`config.mk`:
```
export PLATFORM = asap7
export DESIGN_NAME = ram_sweep_tester_flat
export DESIGN_NICKNAME = d
export VERILOG_FILES = /design/src/rtl/ram_sweep_pkg.sv /design/src/rtl/ram_sweep_tester_if.sv /design/src/rtl/ram_sweep_addr_counter.sv /design/src/rtl/ram_sweep_tester.sv /design/src/flat_wrapper.sv
export SDC_FILE = /design/constraint.sdc
export NUM_CORES = 1
export LEC_CHECK = 0
export BUFFER_PORTS_ARGS = -buffer_cell BUFx2_ASAP7_75t_R
export CORE_ASPECT_RATIO = 1.4
export CORE_MARGIN = 2
export CORE_UTILIZATION = 54
export CORNER = TC
export CTS_BUF_LIST = BUFx4_ASAP7_75t_R
export DETAILED_ROUTE_END_ITERATION = 6
export HOLD_SLACK_MARGIN = 15.0
export PLACE_DENSITY = 0.83
export SETUP_SLACK_MARGIN = 40.0
export SYNTH_ARGS = -nofsm -noshare
export SYNTH_HDL_FRONTEND = slang
export SYNTH_SLANG_ARGS = --single-unit
```
`constraint.sdc`:
```
# times in ps, capacitances in fF
create_clock -name CLK -period 480 [get_ports CLK]
set_input_delay 96 -clock CLK [delete_from_list [all_inputs] [get_ports CLK]]
set_output_delay 96 -clock CLK [all_outputs]
set_load 5 [all_outputs]
```
`src/rtl/ram_sweep_pkg.sv`:
```
// Shared types and helpers for the RAM sweep self-test.
// States WRITE_INV/READ_INV are only reachable when RAM_SWEEP_INVERT_EN is defined.
package ram_sweep_pkg;

    localparam int DEF_ADDR_WIDTH = 9;
    localparam int DEF_DATA_WIDTH = 16;
    localparam int SWEEP_MAX_W    = 64;

    typedef enum logic [2:0] {
        IDLE,
        WRITE,
        READ,
        WRITE_INV,
        READ_INV,
        DONE
    } sweep_state_e;

    // Address-derived test word; callers zero-extend the address and truncate the result.
    function automatic logic [SWEEP_MAX_W-1:0] sweep_expected(
        input logic [SWEEP_MAX_W-1:0] addr,
        input logic [SWEEP_MAX_W-1:0] pattern
    );
        return addr ^ pattern;
    endfunction

endpackage

```
`src/rtl/ram_sweep_tester_if.sv`:
```
// Hack-style RAM port bundle (in, load, address, out) between the sweep tester and a RAM.
interface ram_sweep_tester_if #(
    parameter int ADDR_WIDTH = 9,
    parameter int DATA_WIDTH = 16
);
    logic [DATA_WIDTH-1:0] mem_in;
    logic                  mem_load;
    logic [ADDR_WIDTH-1:0] mem_address;
    logic [DATA_WIDTH-1:0] mem_out;

    modport master (output mem_in, output mem_load, output mem_address, input mem_out);
    modport slave  (input mem_in, input mem_load, input mem_address, output mem_out);
endinterface

```
`src/rtl/ram_sweep_addr_counter.sv`:
```
// Sweep address counter; wraps naturally from all-ones to zero.
module ram_sweep_addr_counter #(
    parameter int WIDTH = 9
) (
    input  logic             clk,
    input  logic             reset,
    input  logic             clr,
    input  logic             en,
    output logic [WIDTH-1:0] count,
    output logic             last
);
    always_ff @(posedge clk) begin
        if (reset || clr)
            count <= '0;
        else if (en)
            count <= count + WIDTH'(1);
    end

    assign last = (count == '1);
endmodule

```
`src/rtl/ram_sweep_tester.sv`:
```
// Built-in self-test initiator: writes an address pattern to every RAM word, reads it back.
// Define RAM_SWEEP_INVERT_EN to add a second write/read pass with the inverted pattern.
module ram_sweep_tester
    import ram_sweep_pkg::*;
#(
    parameter int                    ADDR_WIDTH = DEF_ADDR_WIDTH,
    parameter int                    DATA_WIDTH = DEF_DATA_WIDTH,
    parameter logic [DATA_WIDTH-1:0] PATTERN    = '0
) (
    input  logic                    CLK,
    input  logic                    reset,
    input  logic                    start,
    ram_sweep_tester_if.master      mem,
    output logic                    busy,
    output logic                    done,
    output logic                    pass,
    output logic [ADDR_WIDTH+1:0]   err_count,
    output logic [ADDR_WIDTH-1:0]   first_err_addr
);
    localparam int ERR_W = ADDR_WIDTH + 2;

    sweep_state_e          state_q, state_d;
    logic [ADDR_WIDTH-1:0] addr;
    logic                  addr_last;
    logic                  cnt_clr, cnt_en;
    logic                  compare, mismatch;
    logic                  first_seen;
    logic [DATA_WIDTH-1:0] exp_word, exp_cur;

    ram_sweep_addr_counter #(.WIDTH(ADDR_WIDTH)) u_addr_counter (
        .clk   (CLK),
        .reset (reset),
        .clr   (cnt_clr),
        .en    (cnt_en),
        .count (addr),
        .last  (addr_last)
    );

    assign exp_word = DATA_WIDTH'(sweep_expected(SWEEP_MAX_W'(addr), SWEEP_MAX_W'(PATTERN)));

    always_comb begin
        state_d         = state_q;
        cnt_clr         = 1'b0;
        cnt_en          = 1'b0;
        compare         = 1'b0;
        exp_cur         = exp_word;
        mem.mem_load    = 1'b0;
        mem.mem_in      = '0;
        mem.mem_address = '0;
        case (state_q)
            IDLE, DONE: begin
                if (start) begin
                    state_d = WRITE;
                    cnt_clr = 1'b1;
                end
            end
            WRITE: begin
                mem.mem_load    = 1'b1;
                mem.mem_address = addr;
                mem.mem_in      = exp_word;
                cnt_en          = 1'b1;
                if (addr_last) state_d = READ;
            end
            READ: begin
                mem.mem_address = addr;
                compare         = 1'b1;
                cnt_en          = 1'b1;
`ifdef RAM_SWEEP_INVERT_EN
                if (addr_last) state_d = WRITE_INV;
`else
                if (addr_last) state_d = DONE;
`endif
            end
`ifdef RAM_SWEEP_INVERT_EN
            WRITE_INV: begin
                mem.mem_load    = 1'b1;
                mem.mem_address = addr;
                mem.mem_in      = ~exp_word;
                cnt_en          = 1'b1;
                if (addr_last) state_d = READ_INV;
            end
            READ_INV: begin
                mem.mem_address = addr;
                exp_cur         = ~exp_word;
                compare         = 1'b1;
                cnt_en          = 1'b1;
                if (addr_last) state_d = DONE;
            end
`endif
            default: state_d = IDLE;
        endcase
    end

    assign mismatch = compare && (mem.mem_out != exp_cur);

    always_ff @(posedge CLK) begin
        if (reset) begin
            state_q        <= IDLE;
            err_count      <= '0;
            first_err_addr <= '0;
            first_seen     <= 1'b0;
        end else begin
            state_q <= state_d;
            if (cnt_clr) begin
                err_count      <= '0;
                first_err_addr <= '0;
                first_seen     <= 1'b0;
            end else if (mismatch) begin
                if (err_count != '1)
                    err_count <= err_count + ERR_W'(1);
                // Only the earliest failing address of the whole sweep is kept.
                if (!first_seen) begin
                    first_err_addr <= addr;
                    first_seen     <= 1'b1;
                end
            end
        end
    end

    assign busy = (state_q != IDLE) && (state_q != DONE);
    assign done = (state_q == DONE);
    assign pass = done && (err_count == '0);
endmodule

```
`src/flat_wrapper.sv`:
```
// flat-port wrapper written by rule: the top's interface ports become plain ports
module ram_sweep_tester_flat import ram_sweep_pkg::*;
#(
    parameter int                    ADDR_WIDTH = DEF_ADDR_WIDTH,
    parameter int                    DATA_WIDTH = DEF_DATA_WIDTH,
    parameter logic [DATA_WIDTH-1:0] PATTERN    = '0
)
  (CLK, reset, start, busy, done, pass, err_count, first_err_addr, mem_mem_in, mem_mem_load, mem_mem_address, mem_mem_out);
  ram_sweep_tester_if #(.ADDR_WIDTH(ADDR_WIDTH), .DATA_WIDTH(DATA_WIDTH)) mem_i ();
  input  logic CLK;
  input  logic reset;
  input  logic start;
  output logic busy;
  output logic done;
  output logic pass;
  output logic [ADDR_WIDTH+1:0] err_count;
  output logic [ADDR_WIDTH-1:0] first_err_addr;
  output wire logic [$bits(mem_i.mem_in)-1:0] mem_mem_in;
  output wire logic [$bits(mem_i.mem_load)-1:0] mem_mem_load;
  output wire logic [$bits(mem_i.mem_address)-1:0] mem_mem_address;
  input wire logic [$bits(mem_i.mem_out)-1:0] mem_mem_out;
  assign mem_mem_in = mem_i.mem_in;
  assign mem_mem_load = mem_i.mem_load;
  assign mem_mem_address = mem_i.mem_address;
  assign mem_i.mem_out = mem_mem_out;
  ram_sweep_tester #(.ADDR_WIDTH(ADDR_WIDTH), .DATA_WIDTH(DATA_WIDTH), .PATTERN(PATTERN)) u_core (.CLK(CLK), .reset(reset), .start(start), .mem(mem_i), .busy(busy), .done(done), .pass(pass), .err_count(err_count), .first_err_addr(first_err_addr));
endmodule
```
# Word-level counts from Yosys, hierarchy flattened
# Cells that the tools add are included.
# totals
reg_bits	33
latch_bits	0
mem_bits_rw	0
mem_bits_ro	0
in_bits	19
output_inout_bits	49
word_cells	42
n_memories	0
# classes
n_addsub	2
mul	0
div	0
n_lt_le_gt_ge	0
eq_ne	10
shifts	0
n_mux	11
bitwise	1
n_reduce_logical	13
# op_table
cell	count
9-bit 2-to-1 mux	2
16-bit by 9-bit != test with 1-bit output	1
11-bit by 1-bit adder with 11-bit output (second input constant)	1
11-bit zero test	1
11-bit != test (second input constant)	1
9-bit by 1-bit adder with 9-bit output (second input constant)	1
9-bit equality test (second input constant)	1
3-bit 2-to-1 mux	3
3-bit one-hot mux with 3 select lines	1
2-bit OR reduction	3
1-bit 2-to-1 mux	5
2-bit by 1-bit != test with 1-bit output (second input constant)	2
2-bit AND reduction	2
3-bit by 1-bit equality test with 1-bit output (second input constant)	1
3-bit by 2-bit equality test with 1-bit output (second input constant)	1
3-bit equality test (second input constant)	1
1-bit logical AND	3
3-bit zero test	1
3-bit != test (second input constant)	1
3-bit AND reduction	1
3-bit nonzero test	1
2-bit != test (second input constant)	1
1-bit logical OR	1
1-bit inverter	1

# Longest topological paths before layout
# Gate-level depths: netlist of the first run.
# depth
ltp_word	4
mapped_depth	7
depth_no_buf	5

# Cells and area by module
# Synthesis of the first run repeated with hierarchy kept, for this count alone.
# hier_totals
cells_unflattened	240
hier_area_um2	28.693
# by_module_without_submodules
mod	instances	cells_per_inst	area_each_um2	seq_area_each_um2
ram_sweep_tester	1	193	22.657	6.998
ram_sweep_addr_counter	1	47	6.036	2.624

# Worst setup path after synthesis of the first run
# OpenSTA, ideal clock, no wires.
# synth_timing
path_kind	flip-flop to output port
from	register u_core.state_q[2]
to	output port pass
arrival_ps	208.8
required_ps	384.0
setup_slack_ps	175.2
path_stages_with_launch	6
n_path_buf	1
path_cell_list	DFFHQNx1 > BUFx2 > INVx1 > NAND2x1 > NOR2x1 > AND5x1
# synth_via
elab_chain_len	2
# synth_rtl
item	line_no	source
from (decl)	ram_sweep_tester.sv:22	sweep_state_e state_q, state_d;
from (signal assigned)	ram_sweep_tester.sv:103	state_q <= state_d;
3-bit equality test	ram_sweep_tester.sv:121	assign done = (state_q == DONE);
net done	flat_wrapper.sv:14	output logic done;
1-bit logical AND	ram_sweep_tester.sv:122	assign pass = done && (err_count == '0);
to (decl)	flat_wrapper.sv:15	output logic pass;
# The timed path passes the listed nets, and every way through them passes these cells.

# Final worst setup path of the first run
# layout_timing
from	register u_core.state_q[2]
to	output port mem_mem_load
# layout_via
elab_chain_len	2
# layout_rtl
item	line_no	source
3-bit by 1-bit equality test with 1-bit output	ram_sweep_tester.sv:50	case (state_q)
1-bit 2-to-1 mux	ram_sweep_tester.sv:50	
to (decl)	flat_wrapper.sv:19	output wire logic [$bits(mem_i.mem_load)-1:0] mem_mem_load;
# No other way between the ends.

==> impl_metrics.env, run 1 <==
export IMPL_outcome="finished clean"
export IMPL_cts_tree="built"
export IMPL_max_freq_mhz=2485
export IMPL_fin_crit_sh=0.8382
export IMPL_num_vias=2246
export IMPL_initial_utilization=0.5606
export IMPL_drc=0
export IMPL_die_y_um=12.87
export IMPL_ant_nets=0
export IMPL_hold_buffers=0
export IMPL_seq_area_frac_synth=0.3172
export IMPL_cp_required_ps=384
export IMPL_power_density_nw_per_um2=6878
export IMPL_hold_violations=0
export IMPL_cts_sinks=33
export IMPL_critPathMaxFanout=10
export IMPL_syn_inst=244
export IMPL_m4_length_um=90
export IMPL_insertion_delay_ps=55
export IMPL_cts_root_buf="BUFx4"
export IMPL_synth_compound_area_share=0.1494
export IMPL_h_tree_depth=2
export IMPL_finalNonFillerCells=358
export IMPL_hold_slack_ps=58.19
export IMPL_viasPerCell=6.274
export IMPL_final_common_cell="BUFx2"
export IMPL_gr_usage_all_layers=0.05965
export IMPL_grt_pass1_vias=2123
export IMPL_p_leak_nw=30.59
export IMPL_start_kind="flip-flop"
export IMPL_drtIter0Drc=25
export IMPL_syn_area_um2=30.34
export IMPL_cap_violations=0
export IMPL_clk_pin_slew_worst_paths_ps=22
export IMPL_synthXorXnorAreaFrac=0.08794
export IMPL_tightest_slew_ps=129.8
export IMPL_wl_m2_um=210
export IMPL_setup_violations=0
export IMPL_dp_cells=350
export IMPL_drt_first_pass_iters=4
export IMPL_dp_hpwl_um=534.4
export IMPL_critPathArrivalTime_ps=306
export IMPL_skew_ps=3.917
export IMPL_avgSynthCellArea_um2=0.1243
export IMPL_syn2layout_area_growth_pct=16.58
export IMPL_nets=312
export IMPL_synthSimpleGateAreaFrac=0.3282
export IMPL_core_area_um2=54.12
export IMPL_drt_total_wl_um=656
export IMPL_rows=32
export IMPL_wl_per_cell_um=1.832
export IMPL_max_slew_margin=0.5945
export IMPL_ys_ff_latch=33
export IMPL_cts_inserted_buffers=5
export IMPL_grt_max_degree=19
export IMPL_synth_comb_area_leader="simple AND/OR/NAND/NOR gates"
export IMPL_rsz0062_at_grt="false"
export IMPL_post_cts_setup_buffer_count=0
export IMPL_worstSetupPathType="flip-flop to output pin"
export IMPL_die_area_um2=133.0
export IMPL_clockBufferDepth=2
export IMPL_synthDistinctLibCells=30
export IMPL_drive_above_1_share=0.3197
export IMPL_synthAdderAreaFrac=0
export IMPL_end_kind="output pin"
export IMPL_n_antenna_cell=0
export IMPL_grt_remaining_overflow=0
export IMPL_dr_wl_m3_um=311
export IMPL_synth_top_cell_area_share=0.3172
export IMPL_fp_dieW_um=10.34
export IMPL_min_path_type="flip-flop to flip-flop"
export IMPL_grt_pass1_wl_um=1039
export IMPL_place_congestion=0.5567
export IMPL_tns_ps=0
export IMPL_cts_repair_resized=0
export IMPL_yosysWarnings=1
export IMPL_maxSlewViolCount=0
export IMPL_port_buffer_count=60
export IMPL_vdd_ir_drop_max_uv=1281
export IMPL_io_pins=68
export IMPL_finalCriticalPeriod_ps=402.3
export IMPL_yosysTopAreaCell="DFFHQNx1"
export IMPL_layout_common_cells="BUFx2 (60), DFFHQNx1 (33), INVx1 (30)"
export IMPL_synthTopCellsByArea="DFFHQNx1 (32%), AND3x1 (7.2%), NOR2x1 (6.3%)"
## cell usage after synthesis
cell type  instances
DFFHQNx1          33
INVx1             30
AND3x1            25
NOR2x1            22
BUFx2             15
NAND2x1           13
OR3x1             12
OR4x1             11
AOI211x1          10
AOI21x1            8
AO21x1             7
XNOR2x1            7
BUFx6f             5
OR2x2              5
XNOR2x2            5
AND2x2             4
OR5x1              4
XOR2x2             4
AND4x1             3
AND5x1             3
BUFx3              3
NOR3x1             3
OA211x2            3
OA21x2             2
OAI21x1            2
AO31x2             1
BUFx4f             1
NAND2x2            1
OA31x2             1
TIELOx1            1
## power breakdown
group / total [mW] / switching (mW) / internal [mW]
clock: 0.0510 / 0.0275 / 0.0235
combinational: 0.0889 / 0.0572 / 0.0316
sequential: 0.103 / 0.0109 / 0.0925
## cell type report
type | count | area (um^2)
inverters | 30 | 1.312
multi-input cells | 156 | 17.16
clock buffers | 6 | 0.6124
tie cells | 7 | 0.3062
clock inverters | 2 | 0.1166
repair buffers | 60 | 4.374
well taps | 64 | 1.866
fillers | 328 | 18.75
flip-flops and latches | 33 | 9.623
## logic make-up (layout without fill, tap and decap cells)
logic type      count (synthesis)  in the layout
simple gates                  106            106
buf+inv                        54             98
compound gates                 34             34
flops                          33             33
xor+xnor                       16             16
other cells                     1              7
## registers in the layout, indices dropped and copies added, names as in the netlist
name / count
u_core.err_count: 11
u_core.first_seen: 1
u_core.first_err_addr: 9
u_core.u_addr_counter.count: 9
u_core.state_q: 3
## metal layers
| metal | up-vias | GRT usage | part of all wire |
|---|---|---|---|
| M1 | 891 | - | - |
| M2 | 1170 | 0.1060 | 0.32 |
| M3 | 147 | 0.1185 | 0.47 |
| M4 | 38 | 0.04048 | 0.14 |
| M5 | 0 | 0.02764 | 0.069 |
| M6 | 0 | 0 | 0 |
| M7 | - | 0 | 0 |
## per-stage QoR
step	power (mW)	instance area [um^2]	util	setup slack, ps
floorplan	0.1866	30.60	-	175.2
global placement	0.1953	34.64	0.6401	143.6
detailed placement	0.1959	34.64	0.6401	138.8
CTS	0.2438	35.37	0.6536	78.02
global route	0.2513	35.37	0.6536	62.43
finish	0.2433	35.37	0.6536	77.65
## worst max-delay path, cell delays in order, from the launching register on
cell	delay [ps]
DFFHQNx1	81
INVx1	35
OR3x1	71
INVx1	30
BUFx2	34
## path summary, 6_finish.rpt
check | depth (start not counted) | endpoint | from | slack [ps]
max | 4 | mem_mem_load | u_core.state_q[2] | 78
min | 1 | u_core.first_err_addr[0] | u_core.first_err_addr[0] | 58
max reg2reg | 5 | u_core.err_count[3] | u_core.u_addr_counter.count[7] | 176
min reg2reg | 1 | u_core.first_err_addr[0] | u_core.first_err_addr[0] | 58
(Power assumes the default switching activity.)
==> run 2, diff against run 1 <==
--- a/config.mk
+++ b/config.mk
@@ -5,6 +5,7 @@
 export SDC_FILE = /design/constraint.sdc
 export NUM_CORES = 1
 export LEC_CHECK = 0
+export ABC_AREA = 1
 export BUFFER_PORTS_ARGS = -buffer_cell BUFx2_ASAP7_75t_R
 export CORE_ASPECT_RATIO = 1.4
 export CORE_MARGIN = 2
@@ -13,7 +14,7 @@
 export CTS_BUF_LIST = BUFx4_ASAP7_75t_R
 export DETAILED_ROUTE_END_ITERATION = 6
 export HOLD_SLACK_MARGIN = 15.0
-export PLACE_DENSITY = 0.83
+export PLACE_DENSITY = 0.82
 export SETUP_SLACK_MARGIN = 40.0
 export SYNTH_ARGS = -nofsm -noshare
 export SYNTH_HDL_FRONTEND = slang
==> constraint.sdc (replaced) <==
# times in ps, capacitances in fF
create_clock -name CLK -period 380 [get_ports CLK]
set_input_delay 76 -clock CLK [delete_from_list [all_inputs] [get_ports CLK]]
set_output_delay 76 -clock CLK [all_outputs]
set_load 5 [all_outputs]
==> impl_metrics.env, run 2 <==
export IMPL_outcome="finished clean"
export IMPL_finalNonFillerCells=419
export IMPL_worstSetupPathType="flip-flop to output pin"
export IMPL_drt_total_wl_um=692
export IMPL_hold_buffers=0
export IMPL_drtIter0Drc=24
export IMPL_drc=0
export IMPL_place_congestion=0.5432
export IMPL_clk_pin_slew_worst_paths_ps=20
export IMPL_cts_root_buf="BUFx4"
export IMPL_h_tree_depth=2
export IMPL_synth_most_common_cell="NAND2x1"
export IMPL_rsz0062_at_grt="true"
export IMPL_dp_cells=404
export IMPL_n_antenna_cell=0
export IMPL_max_slew_margin=0.7294
export IMPL_cap_violations=0
export IMPL_end_kind="output pin"
export IMPL_yosysTopAreaCell="DFFHQNx1"
export IMPL_vdd_ir_drop_max_uv=2867
export IMPL_synth_top_cell_area_share=0.2895
export IMPL_worst_r2r_setup_slack_ps=83
export IMPL_grt_pass1_wl_um=1104
export IMPL_critPathArrivalTime_ps=264
export IMPL_synthTopCellsByArea="DFFHQNx1 (29%), NAND2x1 (15%), NOR2x1 (8.9%)"
export IMPL_io_pins=68
export IMPL_die_area_um2=141.2
export IMPL_nets=373
export IMPL_die_y_um=13.28
export IMPL_cts_inserted_buffers=5
export IMPL_ant_nets=0
export IMPL_core_area_um2=58.22
export IMPL_cp_required_ps=304
export IMPL_synth_commonest_cells="NAND2x1 (57), INVx1 (37), NOR2x1 (34)"
export IMPL_grt_pass1_vias=2385
export IMPL_cts_tree="built"
export IMPL_hold_violations=0
export IMPL_num_vias=2361
export IMPL_yosysWarnings=1
export IMPL_start_kind="flip-flop"
export IMPL_setup_violations=0
export IMPL_hold_slack_ps=33.11
export IMPL_max_freq_mhz=2944
export IMPL_viasPerCell=5.635
export IMPL_power_mw=0.3737
export IMPL_rows=33
export IMPL_syn2layout_area_growth_pct=23.51
export IMPL_gr_usage_all_layers=0.06058
export IMPL_maxSlewViolCount=0
export IMPL_critPathMaxFanout=10
export IMPL_drt_first_pass_iters=2
export IMPL_avgSynthCellArea_um2=0.1187
export IMPL_skew_ps=3.018
export IMPL_seq_area_frac_synth=0.2895
export IMPL_syn_area_um2=33.24
export IMPL_grt_max_degree=20
export IMPL_synthFlopType="DFFHQNx1"
export IMPL_layout_common_cells="NAND2x1 (57), BUFx2 (51), INVx1 (36)"
export IMPL_cts_sinks=33
export IMPL_final_common_cell="NAND2x1"
export IMPL_insertion_delay_ps=54
export IMPL_clockBufferDepth=2
export IMPL_finalCriticalPeriod_ps=339.6
export IMPL_port_buffer_count=60
export IMPL_top_register="u_core.err_count"
export IMPL_drive_above_1_share=0.3796
export IMPL_largest_register_ffs=11
export IMPL_tightest_slew_ps=86.61
export IMPL_synthArstFlopShare=0
export IMPL_wl_per_cell_um=1.652
export IMPL_fp_dieW_um=10.63
export IMPL_dp_hpwl_um=570.9
export IMPL_ys_ff_latch=33
export IMPL_grt_remaining_overflow=0
export IMPL_power_density_nw_per_um2=9101
export IMPL_min_path_type="input pin to flip-flop"
export IMPL_tns_ps=0
export IMPL_synthDistinctLibCells=28
export IMPL_p_leak_nw=39.49
export IMPL_syn_inst=280
export IMPL_fin_crit_sh=0.8938
export IMPL_initial_utilization=0.5710
export IMPL_reg_largest_list="u_core.err_count (11), u_core.first_err_addr (9), u_core.u_addr_counter.count (9)"
run 2: cell types whose count changed after synthesis, sizes merged, moves of 6 or more:
cell,before,now
AOI211,10,1
XNOR2,12,3
OAI21,2,9
INV,30,41
OR3,12,2
NAND3,0,6
NOR2,22,38
XOR2,4,17
NAND2,14,62
BUF,24,15
OR4,11,0
AOI21,8,16
run 2: path summary, 6_finish.rpt:
kind	endpoint	start	depth (start not counted)
max	mem_mem_load	u_core.state_q[1]	5
min	u_core.state_q[2]	reset	2
max reg2reg	u_core.first_err_addr[7]	u_core.u_addr_counter.count[5]	8
min reg2reg	u_core.err_count[6]	u_core.err_count[6]	1
run 2: metal layers:
layer	routed length, um	vias up	GRT usage
M5	55	2	0.02928
M7	0	-	0
M1	-	986	-
M2	209	1196	0.1002
M4	63	54	0.03020
M6	0	0	0
M3	364	123	0.1342
run 2: what timing repair did:
action                                  4_1_cts  5_1_grt
setup buffers                                 7        2
resized for setup                             6       20
endpoints found under the setup margin       11       19
pin swaps                                     3        2
run 2: through the flow:
step / cell area, um^2 / util / worst slack (ps)
floorplan: 33.50 / - / 98.49
global placement: 38.90 / 0.6682 / 73.32
detailed placement: 38.90 / 0.6682 / 71.89
CTS: 40.23 / 0.6910 / 40.64
global route: 41.06 / 0.7052 / 31.09
finish: 41.06 / 0.7052 / 40.36
run 2: area by class of cell:
| cell class | instances | area, um^2 |
|---|---|---|
| Sequential cell | 33 | 9.623 |
| Fill cell | 316 | 17.16 |
| Multi-Input combinational cell | 190 | 20.48 |
| Timing Repair Buffer | 76 | 6.255 |
| Clock inverter | 1 | 0.05832 |
| Tie cell | 7 | 0.3062 |
| Tap cell | 66 | 1.925 |
| Clock buffer | 5 | 0.5103 |
| Inverter | 41 | 1.895 |
run 2: logic make-up (layout without fill, tap and decap cells):
kind of cell / after synthesis / count (layout) / synth area share
AO/OA/AOI/OAI: 31 / 31 / 0.1075
flip-flops: 33 / 33 / 0.2895
other: 1 / 7 / 0.001316
buffers and inverters: 56 / 123 / 0.1018
AND/OR/NAND/NOR: 139 / 139 / 0.4026
XOR/XNOR: 20 / 20 / 0.09737
run 2: worst max-delay path, cell delays in order, from the launching register on:
cell      delay (ps)
DFFHQNx1          65
INVx1             17
OR3x1             39
BUFx3             35
INVx1             19
BUFx2             31
run 2: where the power goes:
group          internal, mW  switching (mW)  leakage [nW]
Clock                0.0245          0.0329         0.648
Combinational        0.0673           0.122          31.6
Sequential            0.120         0.00728          7.24
Total                 0.212           0.162          39.5
==> run 3, diff against run 2 <==
--- a/config.mk
+++ b/config.mk
@@ -11,7 +11,6 @@
 export CORE_MARGIN = 2
 export CORE_UTILIZATION = 54
 export CORNER = TC
-export CTS_BUF_LIST = BUFx4_ASAP7_75t_R
 export DETAILED_ROUTE_END_ITERATION = 6
 export HOLD_SLACK_MARGIN = 15.0
 export PLACE_DENSITY = 0.82
==> impl_metrics.env, run 3 (synthesis gave the netlist of run 2 again) <==
export IMPL_drtIter0Drc=32
export IMPL_fp_dieW_um=10.63
export IMPL_cp_required_ps=304
export IMPL_fin_area_um2=41.09
export IMPL_swShare=0.4340
export IMPL_rsz0062_at_grt="true"
export IMPL_rows=33
export IMPL_vdd_ir_drop_max_uv=2702
export IMPL_cts_sinks=33
export IMPL_skew_ps=3.948
export IMPL_h_tree_depth=2
export IMPL_grt_remaining_overflow=0
export IMPL_power_density_nw_per_um2=9054
export IMPL_clk_pin_slew_worst_paths_ps=29
export IMPL_num_vias=2371
export IMPL_min_path_type="input pin to flip-flop"
export IMPL_grt_max_degree=20
export IMPL_critPathMaxFanout=7
export IMPL_n_antenna_cell=0
export IMPL_ant_nets=0
export IMPL_cts_tree="built"
export IMPL_pwr_share_comb=0.505
export IMPL_fill_cells=317
export IMPL_drc=0
export IMPL_p_sw_mw=0.1615
export IMPL_worstSetupPathType="flip-flop to output pin"
export IMPL_drive_above_1_share=0.3796
export IMPL_largest_register_ffs=11
export IMPL_fin_crit_sh=0.8851
export IMPL_outcome="finished clean"
export IMPL_hold_buffers=0
export IMPL_viasPerCell=5.659
export IMPL_cap_violations=0
export IMPL_tns_ps=0
export IMPL_syn2layout_area_growth_pct=23.60
export IMPL_tightest_slew_ps=87.78
export IMPL_clockBufferDepth=2
export IMPL_worst_r2r_setup_slack_ps=79
export IMPL_initial_utilization=0.5710
export IMPL_cts_root_buf="BUFx2"
export IMPL_die_y_um=13.28
export IMPL_cp_slowest_cell="DFFHQNx1"
export IMPL_cp_common_cell="BUFx6f"
export IMPL_intPower_mw=0.2105
export IMPL_grt_pass1_wl_um=1096
export IMPL_core_area_um2=58.22
export IMPL_nets=373
export IMPL_reg_largest_list="u_core.err_count (11), u_core.first_err_addr (9), u_core.u_addr_counter.count (9)"
export IMPL_grt_pass1_vias=2373
export IMPL_hold_violations=0
export IMPL_place_area_um2=38.90
export IMPL_end_kind="output pin"
export IMPL_dp_hpwl_um=570.9
export IMPL_max_slew_margin=0.7257
export IMPL_finalCriticalPeriod_ps=336.3
export IMPL_place_congestion=0.5432
export IMPL_path_cells="BUFx3, OR3x1, NAND2x2, BUFx6f, AND2x4, BUFx6f"
export IMPL_die_area_um2=141.2
export IMPL_cts_inserted_buffers=5
export IMPL_io_pins=68
export IMPL_drt_first_pass_iters=2
export IMPL_setup_violations=0
export IMPL_drt_total_wl_um=689
export IMPL_gr_usage_all_layers=0.05994
export IMPL_critPathArrivalTime_ps=260
export IMPL_start_kind="flip-flop"
export IMPL_wl_per_cell_um=1.644
export IMPL_insertion_delay_ps=50
export IMPL_pwr_share_clk=0.153
export IMPL_top_register="u_core.err_count"
export IMPL_layout_common_cells="NAND2x1 (57), BUFx2 (57), INVx1 (36)"
export IMPL_port_buffer_count=60
export IMPL_max_freq_mhz=2973
export IMPL_p_leak_nw=39.58
export IMPL_seq_power_share=0.341
export IMPL_maxSlewViolCount=0
export IMPL_max_stage_delay_ps=63
-- run 3: cell types whose count changed in the layout (fill, tap and decap cells not counted), sizes merged --
cell	delta
INV	-1
BUF	+1
-- run 3: final cells by class --
type / instances / area [um^2] / share of cell area
Timing Repair Buffer: 76 / 6.269 / 0.1526
Clock buffer: 6 / 0.5686 / 0.01384
Inverter: 41 / 1.910 / 0.04649
Tie cell: 7 / 0.3062 / 0.007452
Multi-Input combinational cell: 190 / 20.48 / 0.4986
Sequential cell: 33 / 9.623 / 0.2342
Tap cell: 66 / 1.925 / 0.04684
-- run 3: per-stage QoR --
stage,utilization,power [mW],instances,setup slack [ps],hold WS [ps]
3_3_place_gp,0.6682,0.2968,404,73.32,58.33
6_report,0.7057,0.3720,419,43.68,34.01
3_5_place_dp,0.6682,0.2978,404,71.89,59.34
5_1_grt,0.7057,0.3857,419,34.28,31.88
4_1_cts,0.6892,0.3663,416,40.36,33.15
2_1_floorplan,-,0.2688,286,98.49,56.80
-- run 3: path summary, 6_finish.rpt --
path | start | to | depth (start not counted)
worst max-delay path | u_core.state_q[1] | mem_mem_address[0] | 6
worst min-delay path | reset | u_core.state_q[2] | 2
worst max register to register | u_core.u_addr_counter.count[5] | u_core.first_err_addr[7] | 8
worst min register to register | u_core.err_count[6] | u_core.err_count[6] | 1
-- run 3: power groups by stage --
stage	Combinational, mW	Sequential (mW)	Clock (mW)
4_1_cts	0.182	0.127	0.0575
2_1_floorplan	0.135	0.134	0
3_3_place_gp	0.164	0.133	0
5_1_grt	0.197	0.127	0.0610
3_5_place_dp	0.165	0.133	0
6_report	0.188	0.127	0.0571
-- run 3: per-layer routing --
layer | GRT usage | wire length [um] | vias to the layer above
M7 | 0 | 0 | -
M6 | 0 | 0 | 0
M5 | 0.03157 | 55 | 2
M4 | 0.02675 | 60 | 57
M3 | 0.1321 | 359 | 121
M2 | 0.1005 | 212 | 1205
M1 | - | - | 986
-- run 3: worst max-delay path: cells and delay by family (launching register included) --
kind          cells  cell delay (ps)
buf+inv           3               68
flops             1               63
simple gates      3               77
-- run 3: timing repair --
item	in CTS	in global routing
gates cloned	0	0
pin swaps	3	3
gates resized for setup	5	22
setup buffers	6	3
setup endpoints to repair	11	16
